==> config.mk <==
export PLATFORM = asap7
export DESIGN_NAME = fifo_sync_ctrl
export DESIGN_NICKNAME = d
export VERILOG_FILES = /design/src/rtl/fifo_sync_ctrl.sv
export SDC_FILE = /design/constraint.sdc
export NUM_CORES = 1
export LEC_CHECK = 0
export BUFFER_PORTS_ARGS = -buffer_cell BUFx2_ASAP7_75t_R
export CAP_MARGIN = 30
export CORE_ASPECT_RATIO = 1.25
export CORE_MARGIN = 1.2
export CORE_UTILIZATION = 66
export CORNER = BC
export CTS_BUF_LIST = BUFx4_ASAP7_75t_R BUFx8_ASAP7_75t_R BUFx16f_ASAP7_75t_R
export CTS_CLUSTER_DIAMETER = 20
export CTS_CLUSTER_SIZE = 28
export DETAILED_ROUTE_END_ITERATION = 7
export PLACE_DENSITY = 0.89
export RECOVER_POWER = 100
export SYNTH_ARGS = -nofsm -noshare
export SYNTH_HDL_FRONTEND = slang
export SYNTH_SLANG_ARGS = --single-unit
export TNS_END_PERCENT = 100
==> constraint.sdc <==
# times in ps, capacitances in fF
create_clock -name clk -period 320 [get_ports clk]
set_input_delay 96 -clock clk [delete_from_list [all_inputs] [get_ports clk]]
set_output_delay 96 -clock clk [all_outputs]
set_load 5 [all_outputs]
==> src/rtl/fifo_sync_ctrl.sv <==
`default_nettype none
// ============================================================================
// Module   : fifo_sync_ctrl
// Purpose  : Single-clock FIFO with internal read/write pointers, a registered
//            occupancy count, almost-full/almost-empty thresholds, sticky
//            overflow/underflow flags and a synchronous flush (clr).
// Config   : FIFO_FWFT_EN - when defined, data_out is the head word shown
//            combinationally (first-word fall-through). When undefined,
//            data_out is a register loaded on each accepted read.
// Ports    : clk          - clock, all logic on posedge
//            rst          - asynchronous active-high reset
//            clr          - synchronous flush, priority over w_en/r_en
//            w_en/data_in - write request and write data
//            r_en         - read request (pop acknowledge in FWFT mode)
//            data_out     - read data
//            fifo_full, fifo_empty, almost_full, almost_empty - status flags
//            count        - occupancy 0..DEPTH
//            overflow     - sticky, write attempted while full
//            underflow    - sticky, read attempted while empty
// Revision : 1.0 - initial release
// ============================================================================
module fifo_sync_ctrl #(
  parameter int DATA_WIDTH    = 32,
  parameter int ADDR_WIDTH    = 3,
  parameter int AFULL_THRESH  = 6,
  parameter int AEMPTY_THRESH = 1
) (
  input  logic                  clk,
  input  logic                  rst,
  input  logic                  clr,
  input  logic                  w_en,
  input  logic [DATA_WIDTH-1:0] data_in,
  input  logic                  r_en,
  output logic [DATA_WIDTH-1:0] data_out,
  output logic                  fifo_full,
  output logic                  fifo_empty,
  output logic                  almost_full,
  output logic                  almost_empty,
  output logic [ADDR_WIDTH:0]   count,
  output logic                  overflow,
  output logic                  underflow
);

  localparam int                DEPTH    = 2 ** ADDR_WIDTH;
  localparam logic [ADDR_WIDTH:0] c_DEPTH  = (ADDR_WIDTH + 1)'(DEPTH);
  localparam logic [ADDR_WIDTH:0] c_AFULL  = (ADDR_WIDTH + 1)'(AFULL_THRESH);
  localparam logic [ADDR_WIDTH:0] c_AEMPTY = (ADDR_WIDTH + 1)'(AEMPTY_THRESH);
  localparam logic [ADDR_WIDTH:0] c_ONE    = (ADDR_WIDTH + 1)'(1);

  logic [DATA_WIDTH-1:0] mem [DEPTH];

  logic [ADDR_WIDTH:0] wptr_q, wptr_d;
  logic [ADDR_WIDTH:0] rptr_q, rptr_d;
  logic [ADDR_WIDTH:0] count_q, count_d;
  logic                ovf_q, ovf_d;
  logic                unf_q, unf_d;
  logic                wr_ok, rd_ok;

  // Flags come only from the count register, so no request input reaches
  // a flag without passing through a flop.
  assign fifo_full    = (count_q == c_DEPTH);
  assign fifo_empty   = (count_q == '0);
  assign almost_full  = (count_q >= c_AFULL);
  assign almost_empty = (count_q <= c_AEMPTY);
  assign count        = count_q;
  assign overflow     = ovf_q;
  assign underflow    = unf_q;

  // A flush suppresses both accesses.
  assign wr_ok = w_en & ~fifo_full & ~clr;
  assign rd_ok = r_en & ~fifo_empty & ~clr;

  always_comb begin
    wptr_d  = wptr_q;
    rptr_d  = rptr_q;
    count_d = count_q;
    ovf_d   = ovf_q;
    unf_d   = unf_q;
    if (clr) begin
      wptr_d  = '0;
      rptr_d  = '0;
      count_d = '0;
      ovf_d   = 1'b0;
      unf_d   = 1'b0;
    end else begin
      if (wr_ok) wptr_d = wptr_q + c_ONE;
      if (rd_ok) rptr_d = rptr_q + c_ONE;
      case ({wr_ok, rd_ok})
        2'b10:   count_d = count_q + c_ONE;
        2'b01:   count_d = count_q - c_ONE;
        default: count_d = count_q;
      endcase
      // Rejected write-while-full / read-while-empty latch the error.
      if (w_en & fifo_full)  ovf_d = 1'b1;
      if (r_en & fifo_empty) unf_d = 1'b1;
    end
  end

  always_ff @(posedge clk or posedge rst) begin
    if (rst) begin
      wptr_q  <= '0;
      rptr_q  <= '0;
      count_q <= '0;
      ovf_q   <= 1'b0;
      unf_q   <= 1'b0;
    end else begin
      wptr_q  <= wptr_d;
      rptr_q  <= rptr_d;
      count_q <= count_d;
      ovf_q   <= ovf_d;
      unf_q   <= unf_d;
    end
  end

  // Storage is deliberately left without reset.
  always_ff @(posedge clk) begin
    if (wr_ok) mem[wptr_q[ADDR_WIDTH-1:0]] <= data_in;
  end

`ifdef FIFO_FWFT_EN
  // Head word is always visible; a pop advances rptr and the next word
  // appears after that edge.
  assign data_out = mem[rptr_q[ADDR_WIDTH-1:0]];
`else
  logic [DATA_WIDTH-1:0] dout_q;

  always_ff @(posedge clk or posedge rst) begin
    if (rst) begin
      dout_q <= '0;
    end else if (clr) begin
      dout_q <= '0;
    end else if (rd_ok) begin
      dout_q <= mem[rptr_q[ADDR_WIDTH-1:0]];
    end
  end

  assign data_out = dout_q;
`endif

endmodule
`default_nettype wire
==> summary.txt, run 1 <==
Global routing
  – Largest net degree at the start of global routing: about 120
  – Number of global-route vias before repair: 12200
  – First-pass GRT wire length: 5.88 mm
  – Remaining Overflow, GRT: 0
  – GRT Overall Usage: 0.110

Power and ir drop
  – Static leakage: 127 nW
  – Comb power frac: 0.286
  – Net Sw Power: between 0.001 and 0.0015 W
  – Switch share: 0.306
  – Int Pwr: 0.00257 W
  – Worst VDD drop: between 7000 and 8000 µV
  – P per Cell Area: 17600 nW/µm²
  – Clock network fraction of total power: 0.184
  – Seq pwr share: 0.530

Setup path
  – Max incr delay on CP: 72 ps
  – Crit-path slowest cell: DFFASRHQNx1
  – Cell Chain, Critical Path: BUFx2 -> BUFx2 -> NAND2x1 -> OA211x2 -> AO21x1 -> OA211x2 -> AO21x1
  – Worst EP required: between 300 and 400 ps
  – Kind of cell adding the most delay to the critical path: buffers and inverters
  – Worst R2R End: data_out[19]
  – Setup crit start kind: register
  – R2R Path Start: rptr_q[1]
  – Critical Path AT: about 370 ps
  – Kind of critical path: register to register
  – Register-to-register setup slack: about 10 ps
  – Nature of the critical path endpoint: register
  – Crit Path Max Fanout: 45
  – Buf/Inv on CP: 2
  – Worst Reg-to-Reg Cells: 7

CTS
  – TritonCTS clock tree: built
  – Hold buffers post-CTS: 0
  – Setup Buffers After CTS: 0
  – Clock tree buffer depth: 3
  – Clock latency on the worst-skew pair: about 73 ps
  – # resized after CTS: 0
  – Clock transition at path regs: 34 ps
  – CTS Root Cell: BUFx4
  – H-Tree Depth: 1
  – Clk sinks: 300
  – CTS Buf Count: 14

Synth
  – Synth top area cells: DFFHQNx1, AO21x1, NAND2x1
  – Post-synthesis register bit count: 300
  – Asr flop ratio synth: 0.147
  – Cell area after synthesis: 203 µm²
  – Synth top cells by count: DFFHQNx1, AO21x1, NAND2x1, NOR2x1, INVx1
  – Distinct cells, synth: 29
  – Count leader, synth: DFFHQNx1
  – Main synth FF type: DFFHQNx1
  – Mapped Cells: 1589
  – Sequential area share after synthesis: 0.449
  – Top cell type by total area after synthesis: DFFHQNx1
  – Syn avg cell area: between 0.1 and 0.15 µm²
  – Synth top area share: 0.367
  – YS warnings: 1

Timing
  – Final min period: approximately 310 ps
  – Final Hold Viols: 0
  – Max-slew violations: 0
  – RSZ-0062 raised after global routing: false
  – Worst clock skew: 8.45 ps
  – Worst Hold Margin: around 32 ps
  – Final period utilization: 0.968
  – Worst slew margin: 0.265
  – Setup TNS: 0 ps
  – Final worst setup slack: 10.1 ps
  – Slew @ Worst Pin: 235 ps
  – Peak Freq: 3230 MHz
  – Final setup fails: 0

Layout
  – Share of cells above drive strength 1: 0.250
  – Area grow syn2layout: 3.60%
  – Diodes inserted: 0
  – # nets final: 1680

Drt
  – Vias per cell: 7.35
  – Wire length on M3: 1.90 mm
  – Routed vias: 13200
  – DR DRC count: 0
  – Wire per inst: 2.04 µm
  – Post-Route WL: between 3 and 4 mm
  – Drt first-iter violations: between 200 and 300
  – DR pass1 iterations: 4
  – ANT nets after route: 0
  – Wl on M2: between 1 and 1.5 mm
  – Wire length on M4: 374 µm

Floorplan
  – Die width: around 18 µm
  – Die ar.: 398 µm²
  – Ports: 79
  – Num rows: just over 70
  – Core region area: 303 µm²
  – Die height: around 22 µm
  – Initial Util: 0.670

Place
  – Gp weighted congestion: 0.549
  – Pre-CTS setup slack: roughly 39 ps
  – HPWL after detailed placement: 2.38 mm
  – IO buf count: 78

Flow run
  – MaxCap Viol Count: 0

Min path
  – Tightest Hold Check Type: primary input to async pin

Outcome
  – Run status: finished clean
==> per-layer routing <==
metal  vias to the layer above  track usage  share of wire
M5                           0       0.0184          0.023
M1                        5251            -              -
M6                           0            0              0
M4                          71       0.0171           0.10
M3                         745        0.242           0.52
M7                           -            0              0
M2                        7131        0.252           0.36
==> cell type report <==
cell class,count,area (µm²)
tie,44,1.92
multi-input combinational,990,92.9
clock buffer,23,3.22
timing repair buffer,116,8.89
tap,144,4.20
clock inverter,1,0.321
sequential,300,91.3
fill,1594,92.9
inverter,177,7.74
==> power groups by stage <==
| stage | logic (W) | registers [W] | clock network, W |
|---|---|---|---|
| 2_1_floorplan | 0.000952 | 0.00199 | 0 |
| 3_3_place_gp | 0.00104 | 0.00202 | 0 |
| 3_5_place_dp | 0.00106 | 0.00202 | 0 |
| 4_1_cts | 0.00106 | 0.00196 | 0.000681 |
| 5_1_grt | 0.00110 | 0.00198 | 0.000717 |
| 6_report | 0.00106 | 0.00196 | 0.000680 |
==> worst register-to-register path, stage delays in order (launching register included) <==
cell and delay [ps]:
DFFASRHQNx1 72, BUFx2 66, BUFx2 71, NAND2x1 8, OA211x2 25, AO21x1 18, OA211x2 23, AO21x1 17
==> sequential cells by signal, indices dropped and copies added (netlist names) <==
register,flops
count,4
wptr_q,3
rptr_q,3
mem,256
overflow,1
underflow,1
data_out,32
==> cell families after synthesis <==
| logic type | share of synthesized area |
|---|---|
| AO/OA/AOI/OAI | 0.238 |
| XOR/XNOR | 0.00237 |
| buffers and inverters | 0.0922 |
| flip-flops | 0.449 |
| other | 0.000215 |
| AND/OR/NAND/NOR | 0.217 |
==> layout by cell type (no fill, tap or decap) <==
cell / instances
OA21x2: 106
AO21x1: 246
AND2x2: 29
NAND2x1: 209
AND4x2: 3
BUFx8: 12
NOR3x1: 1
INVx1: 177
BUFx2: 102
CKINVDCx5p33: 1
OR4x1: 3
BUFx3: 10
XNOR2x2: 3
BUFx6f: 4
OR4x2: 1
OAI22x1: 2
AOI21x1: 1
AND5x1: 1
BUFx4: 11
TIEHIx1: 44
AO32x1: 2
AND3x1: 15
DFFHQNx1: 256
OA211x2: 129
OR3x1: 49
DFFASRHQNx1: 44
AO211x2: 1
NOR2x1: 185
AOI211x1: 1
AND4x1: 3
==> worst max path at each step <==
stage                          from            to  depth (start not counted)
final                     rptr_q[1]  data_out[19]                          7
after global routing       count[1]     fifo_full                          3
after global placement         w_en    mem[5][27]                          7
after CTS                  count[0]    fifo_empty                          2
after detailed placement       w_en    mem[5][26]                          7
after floorplan                w_en    mem[5][10]                          7
==> through the flow <==
stage	instances	total power [W]	utilization	instance area, µm²
2_1_floorplan	1632	0.00294	-	205
3_3_place_gp	1771	0.00306	0.687	208
3_5_place_dp	1771	0.00308	0.687	208
4_1_cts	1795	0.00371	0.699	212
5_1_grt	1795	0.00380	0.694	211
6_report	1795	0.00370	0.694	211
Note: power is estimated with default switching activity, not from simulation.
==> inputs of run 2 (changes only) <==
--- a/config.mk
+++ b/config.mk
@@ -9,13 +9,13 @@
 export CAP_MARGIN = 30
 export CORE_ASPECT_RATIO = 1.25
 export CORE_MARGIN = 1.2
-export CORE_UTILIZATION = 66
+export CORE_UTILIZATION = 54
 export CORNER = BC
 export CTS_BUF_LIST = BUFx4_ASAP7_75t_R BUFx8_ASAP7_75t_R BUFx16f_ASAP7_75t_R
 export CTS_CLUSTER_DIAMETER = 20
 export CTS_CLUSTER_SIZE = 28
 export DETAILED_ROUTE_END_ITERATION = 7
-export PLACE_DENSITY = 0.89
+export PLACE_DENSITY = 0.76
 export RECOVER_POWER = 100
 export SYNTH_ARGS = -nofsm -noshare
 export SYNTH_HDL_FRONTEND = slang
==> summary.txt, run 2 (same netlist as run 1, synthesis figures left out) <==
Layout
  – Share of cells above drive strength 1: 0.248 (was 0.250)
  – Diodes inserted: 0 (unchanged)
  – Post-layout util: 0.576 (was 0.694)
  – Most frequent cells in the layout: DFFHQNx1, AO21x1, NAND2x1 (unchanged)
  – # nets final: 1677 (was 1680)
  – Most common cell after layout, fill and taps aside: DFFHQNx1 (unchanged)
  – Fillers: 1969 (was 1594)
  – Largest register FFs: 256 (unchanged)
  – Area grow syn2layout: 4.55% (was 3.60%)

Timing
  – Setup TNS: 0 ps (unchanged)
  – Peak Freq: 3220 MHz (was 3230 MHz)
  – Slew @ Worst Pin: 316 ps (was 235 ps)
  – Final min period: 311 ps (was 310 ps)
  – Worst clock skew: 7.56 ps (was 8.45 ps)
  – Worst slew margin: 0.0123 (was 0.265)
  – Final Hold Viols: 0 (unchanged)
  – Final setup fails: 0 (unchanged)
  – Max-slew violations: 0 (unchanged)
  – Final period utilization: 0.972 (was 0.968)
  – RSZ-0062 raised after global routing: false (unchanged)

Flow run
  – MaxCap Viol Count: 0 (unchanged)

Power and ir drop
  – Seq pwr share: 0.501 (was 0.530)
  – Switch share: 0.296 (was 0.306)
  – Comb power frac: 0.269 (was 0.286)
  – Int Pwr: 0.00276 W (was 0.00257 W)
  – Static leakage: 129 nW (was 127 nW)
  – P per Cell Area: 18500 nW/µm² (was 17600 nW/µm²)
  – Worst VDD drop: 6630 µV (was 7750 µV)
  – Clock network fraction of total power: 0.230 (was 0.184)
  – Final Power: 0.00392 W (was 0.00370 W)
  – Net Sw Power: 0.00116 W (was 0.00113 W)

Min path
  – Tightest Hold Check Type: register to register (was primary input to async pin)
  – Hold Startpoint: mem[0][0]
  – Hold depth: 2

Setup path
  – Kind of critical path: register to register (unchanged)
  – Worst Setup SP: rptr_q[0] (was rptr_q[1])
  – Critical Path AT: 360 ps (was 374 ps)
  – Worst Reg-to-Reg Cells: 6 (was 7)
  – Max incr delay on CP: 45 ps (was 72 ps)
  – Worst EP required: 369 ps (was 384 ps)
  – CP most frequent cell: OA211x2
  – Setup crit start kind: register (unchanged)
  – Cell Chain, Critical Path: BUFx8 -> NAND2x1 -> OA211x2 -> OR3x1 -> OA211x2 -> AO21x1 (was BUFx2 -> BUFx2 -> NAND2x1 -> OA211x2 -> AO21x1 -> OA211x2 -> AO21x1)
  – Nature of the critical path endpoint: register (unchanged)
  – Register-to-register setup slack: 9 ps (was 10 ps)
  – Crit-path slowest cell: DFFASRHQNx1 (unchanged)
  – Crit Path Max Fanout: 183 (was 45)
  – R2R Path Start: rptr_q[0] (was rptr_q[1])

Floorplan
  – Initial Util: 0.551 (was 0.670)
  – Num rows: 79 (was 72)
  – Die width: 19.7 µm (was 18.1 µm)
  – Core region area: 369 µm² (was 303 µm²)
  – Die height: 24.1 µm (was 22.0 µm)
  – Ports: 79 (unchanged)
  – Die ar.: 476 µm² (was 398 µm²)

Drt
  – ANT nets after route: 0 (unchanged)
  – Drt first-iter violations: 330 (was 299)
  – Routed vias: 13200 (about the same)
  – DR pass1 iterations: 4 (unchanged)
  – Vias per cell: 7.32 (was 7.35)
  – Post-Route WL: 3.73 mm (was 3.66 mm)
  – DR DRC count: 0 (unchanged)
  – Wire per inst: 2.07 µm (was 2.04 µm)

CTS
  – Hold buffers post-CTS: 0 (unchanged)
  – H-Tree Depth: 1 (unchanged)
  – CTS Buf Count: 14 (unchanged)
  – Clock transition at path regs: 19 ps (was 34 ps)
  – Clock latency on the worst-skew pair: 65 ps (was 73 ps)
  – Clock tree buffer depth: 3 (unchanged)
  – CTS Root Cell: BUFx8 (was BUFx4)
  – Clk sinks: 300 (unchanged)
  – Setup Buffers After CTS: 0 (unchanged)
  – TritonCTS clock tree: built (unchanged)
  – # resized after CTS: 0 (unchanged)

Outcome
  – Run status: finished clean (unchanged)

Global routing
  – First-pass GRT wire length: 5.94 mm (was 5.88 mm)
  – Largest net degree at the start of global routing: 184 (was 119)
  – Remaining Overflow, GRT: 0 (unchanged)
  – Number of global-route vias before repair: 11900 (was 12200)
  – GRT Overall Usage: 0.0928 (was 0.110)

Place
  – IO buf count: 78 (unchanged)
  – Gp weighted congestion: 0.537 (was 0.549)
  – HPWL after detailed placement: 2.32 mm (was 2.38 mm)
[run 2: changes by cell type in the layout (fill, tap and decap cells not counted)]
cell / delta
BUFx6f: -3
OR4x1: +1
AND4x1: -1
AND4x2: +1
BUFx2: +2
OR4x2: -1
BUFx8: -8
BUFx4: -4
BUFx16f: +12
BUFx5: +1
BUFx3: -4
[run 2: cell type report]
cell class / instances / area, µm² / share of cell area
tie cells: 44 / 1.92 / 0.00906
flip-flops and latches: 300 / 91.3 / 0.430
clock buffers: 22 / 5.09 / 0.0240
well taps: 158 / 4.61 / 0.0217
clock inverters: 1 / 0.321 / 0.00151
multi-input cells: 990 / 92.9 / 0.437
inverters: 177 / 7.74 / 0.0364
repair buffers: 113 / 8.54 / 0.0402
[run 2: worst paths after layout]
check | endpoint
hold / removal | mem[0][0]
setup reg to reg | data_out[15]
min in group asynchronous | underflow
max in group asynchronous | data_out[17]
hold reg to reg | mem[0][0]
setup / recovery | data_out[15]
[run 2: routing by layer]
| layer | up-vias | routed length, µm | global-route usage |
|---|---|---|---|
| M1 | 5244 | - | - |
| M2 | 7266 | 1480 | 0.227 |
| M3 | 637 | 1840 | 0.195 |
| M4 | 60 | 360 | 0.0168 |
| M5 | 0 | 55 | 0.0116 |
| M6 | 0 | 0 | 0 |
| M7 | - | 0 | 0 |
[run 2: stage by stage]
stage / cells / setup WS, ps / instance area [µm²] / hold WS [ps]
CTS: 1805 / 23.4 / 214 / 45.1
detailed placement: 1782 / 38.8 / 209 / 44.4
finish: 1805 / 9.06 / 212 / 45.1
global placement: 1782 / 40.2 / 209 / 44.3
floorplan: 1632 / 82.8 / 205 / 43.4
global route: 1805 / 13.0 / 212 / 45.9
[run 2: critical path, delay by kind of cell, from the launching register on]
kind	cells	cell delay (ps)
AOI/OAI and AO/OA	3	58
DFF	1	45
buffers and inverters	1	43
and+or+nand+nor	2	58
[run 2: power by group through the flow]
stage	registers, W	logic [W]	clock network, W
floorplan	0.00199	0.000952	0
global placement	0.00201	0.00105	0
detailed placement	0.00201	0.00106	0
CTS	0.00197	0.00107	0.000906
global route	0.00198	0.00111	0.000942
finish	0.00197	0.00106	0.000900
==> inputs of run 3 (changes only) <==
--- a/config.mk
+++ b/config.mk
@@ -15,7 +15,7 @@
 export CTS_CLUSTER_DIAMETER = 20
 export CTS_CLUSTER_SIZE = 28
 export DETAILED_ROUTE_END_ITERATION = 7
-export PLACE_DENSITY = 0.76
+export PLACE_DENSITY_LB_ADDON = 0.25
 export RECOVER_POWER = 100
 export SYNTH_ARGS = -nofsm -noshare
 export SYNTH_HDL_FRONTEND = slang
==> constraint.sdc (replaced) <==
# times in ps, capacitances in fF
create_clock -name clk -period 325 [get_ports clk]
set_input_delay 97.5 -clock clk [delete_from_list [all_inputs] [get_ports clk]]
set_output_delay 97.5 -clock clk [all_outputs]
set_load 5 [all_outputs]
==> summary.txt, run 3 (same netlist as run 1, synthesis figures left out) <==
Power and ir drop
  – Int Pwr: 0.00273 W (was 0.00276 W)
  – Net Sw Power: 0.00114 W (was 0.00116 W)
  – Switch share: 0.296 (about the same)
  – Comb power frac: 0.268 (was 0.269)
  – Clock network fraction of total power: 0.232 (was 0.230)
  – Static leakage: 130 nW (was 129 nW)
  – Worst VDD drop: 6280 µV (was 6630 µV)
  – Seq pwr share: 0.500 (was 0.501)
  – P per Cell Area: 18200 nW/µm² (was 18500 nW/µm²)

Setup path
  – Worst EP required: 228 ps (was 369 ps)
  – Cell Chain, Critical Path: AND3x1 -> AND2x2 -> BUFx2 (was BUFx8 -> NAND2x1 -> OA211x2 -> OR3x1 -> OA211x2 -> AO21x1)
  – Crit Path Max Fanout: 9 (was 183)
  – Max incr delay on CP: 62 ps (was 45 ps)
  – Setup crit start kind: register (unchanged)
  – Critical Path AT: 204 ps (was 360 ps)
  – Crit-path slowest cell: DFFASRHQNx1 (unchanged)
  – Kind of critical path: register to output pin (was register to register)
  – Nature of the critical path endpoint: output pin (was register)
  – Worst Reg-to-Reg Cells: 6 (unchanged)

Global routing
  – Largest net degree at the start of global routing: 93 (was 184)
  – Number of global-route vias before repair: 11600 (was 11900)
  – Remaining Overflow, GRT: 0 (unchanged)
  – GRT Overall Usage: 0.0943 (was 0.0928)
  – First-pass GRT wire length: 5.98 mm (was 5.94 mm)

Timing
  – Peak Freq: 3320 MHz
  – Max-slew violations: 0 (unchanged)
  – Worst clock skew: 7.48 ps (was 7.56 ps)
  – Final Hold Viols: 0 (unchanged)
  – Slew @ Worst Pin: 188 ps (was 316 ps)
  – Final period utilization: 0.926
  – Final setup fails: 0 (unchanged)
  – RSZ-0062 raised after global routing: false (unchanged)
  – Final min period: 301 ps
  – Setup TNS: 0 ps (unchanged)
  – Worst slew margin: 0.413 (was 0.0123)

Layout
  – Most frequent cells in the layout: DFFHQNx1, AO21x1, NAND2x1 (unchanged)
  – Most common cell after layout, fill and taps aside: DFFHQNx1 (unchanged)
  – Fillers: 2105 (was 1969)
  – Diodes inserted: 0 (unchanged)
  – # nets final: 1680 (was 1677)
  – Area grow syn2layout: 4.83% (was 4.55%)
  – Share of cells above drive strength 1: 0.249 (was 0.248)
  – Largest register FFs: 256 (unchanged)
  – Post-layout util: 0.578 (was 0.576)

Floorplan
  – Die ar.: 476 µm² (unchanged)
  – Num rows: 79 (unchanged)
  – Initial Util: 0.551 (unchanged)
  – Ports: 79 (unchanged)
  – Die width: 19.7 µm (unchanged)
  – Core region area: 369 µm² (unchanged)
  – Die height: 24.1 µm (unchanged)

CTS
  – CTS Root Cell: BUFx8 (unchanged)
  – Clock transition at path regs: 18 ps (was 19 ps)
  – H-Tree Depth: 1 (unchanged)
  – Setup Buffers After CTS: 0 (unchanged)
  – # resized after CTS: 0 (unchanged)
  – TritonCTS clock tree: built (unchanged)
  – Clock tree buffer depth: 3 (unchanged)
  – CTS Buf Count: 14 (unchanged)
  – Clock latency on the worst-skew pair: 65 ps (about the same)
  – Clk sinks: 300 (unchanged)
  – Hold buffers post-CTS: 0 (unchanged)

Drt
  – DR pass1 iterations: 4 (unchanged)
  – DR DRC count: 0 (unchanged)
  – ANT nets after route: 0 (unchanged)
  – Vias per cell: 7.25 (was 7.32)
  – Post-Route WL: 3.79 mm (was 3.73 mm)
  – Routed vias: 13100 (was 13200)
  – Drt first-iter violations: 358 (was 330)
  – Wire per inst: 2.10 µm (was 2.07 µm)

Min path
  – Hold depth: 2 (unchanged)
  – Tightest Hold Check Type: register to register (unchanged)

Place
  – IO buf count: 78 (unchanged)
  – HPWL after detailed placement: 2.39 mm (was 2.32 mm)
  – Gp weighted congestion: 0.552 (was 0.537)

Flow run
  – MaxCap Viol Count: 0 (unchanged)

Outcome
  – Run status: finished clean (unchanged)
[run 3: cell type report]
| type | instances | area, µm² | area share |
|---|---|---|---|
| Clock buffer | 23 | 5.19 | 0.0244 |
| Tap cell | 158 | 4.61 | 0.0216 |
| Tie cell | 44 | 1.92 | 0.00904 |
| Sequential cell | 300 | 91.3 | 0.429 |
| Multi-Input combinational cell | 990 | 93.0 | 0.437 |
| Clock inverter | 1 | 0.321 | 0.00151 |
| Timing Repair Buffer | 116 | 8.91 | 0.0418 |
| Inverter | 177 | 7.74 | 0.0363 |
[run 3: final timing paths]
kind,from,endpoint,slack (ps)
max,count[1],fifo_full,24
min,mem[0][0],mem[0][0],45
max reg2reg,count[1],mem[4][12],36
min reg2reg,mem[0][0],mem[0][0],45
max in group asynchronous,rst,data_out[17],205
min in group asynchronous,rst,underflow,76
[run 3: metal layers]
layer | vias up | share of wire | track usage | wire length (µm)
M6 | 0 | 0 | 0 | 0
M5 | 0 | 0.022 | 0.0161 | 84
M4 | 54 | 0.087 | 0.0158 | 329
M2 | 7209 | 0.40 | 0.232 | 1530
M7 | - | 0 | 0 | 0
M1 | 5250 | - | - | -
M3 | 607 | 0.49 | 0.195 | 1850
[run 3: through the flow]
stage / worst slack, ps / area (µm²) / hold WS [ps] / instances / power [W]
floorplan: 86.3 / 205 / 43.4 / 1632 / 0.00290
global placement: 41.9 / 209 / 44.5 / 1785 / 0.00301
detailed placement: 41.4 / 209 / 44.5 / 1785 / 0.00302
CTS: 27.2 / 214 / 45.1 / 1809 / 0.00389
global route: 13.9 / 213 / 46.1 / 1809 / 0.00398
finish: 24.0 / 213 / 45.1 / 1809 / 0.00387
[run 3: power groups by stage]
stage,logic (W),registers [W],clock network [W]
floorplan,0.000938,0.00196,0
global placement,0.00103,0.00198,0
detailed placement,0.00104,0.00198,0
CTS,0.00104,0.00194,0.000908
global route,0.00109,0.00195,0.000944
finish,0.00104,0.00194,0.000897
[run 3: worst max-delay path: cells and delay by family (launching register included)]
family	cells	cell delay, ps
flops	1	62
buf+inv	1	19
simple gates	2	57
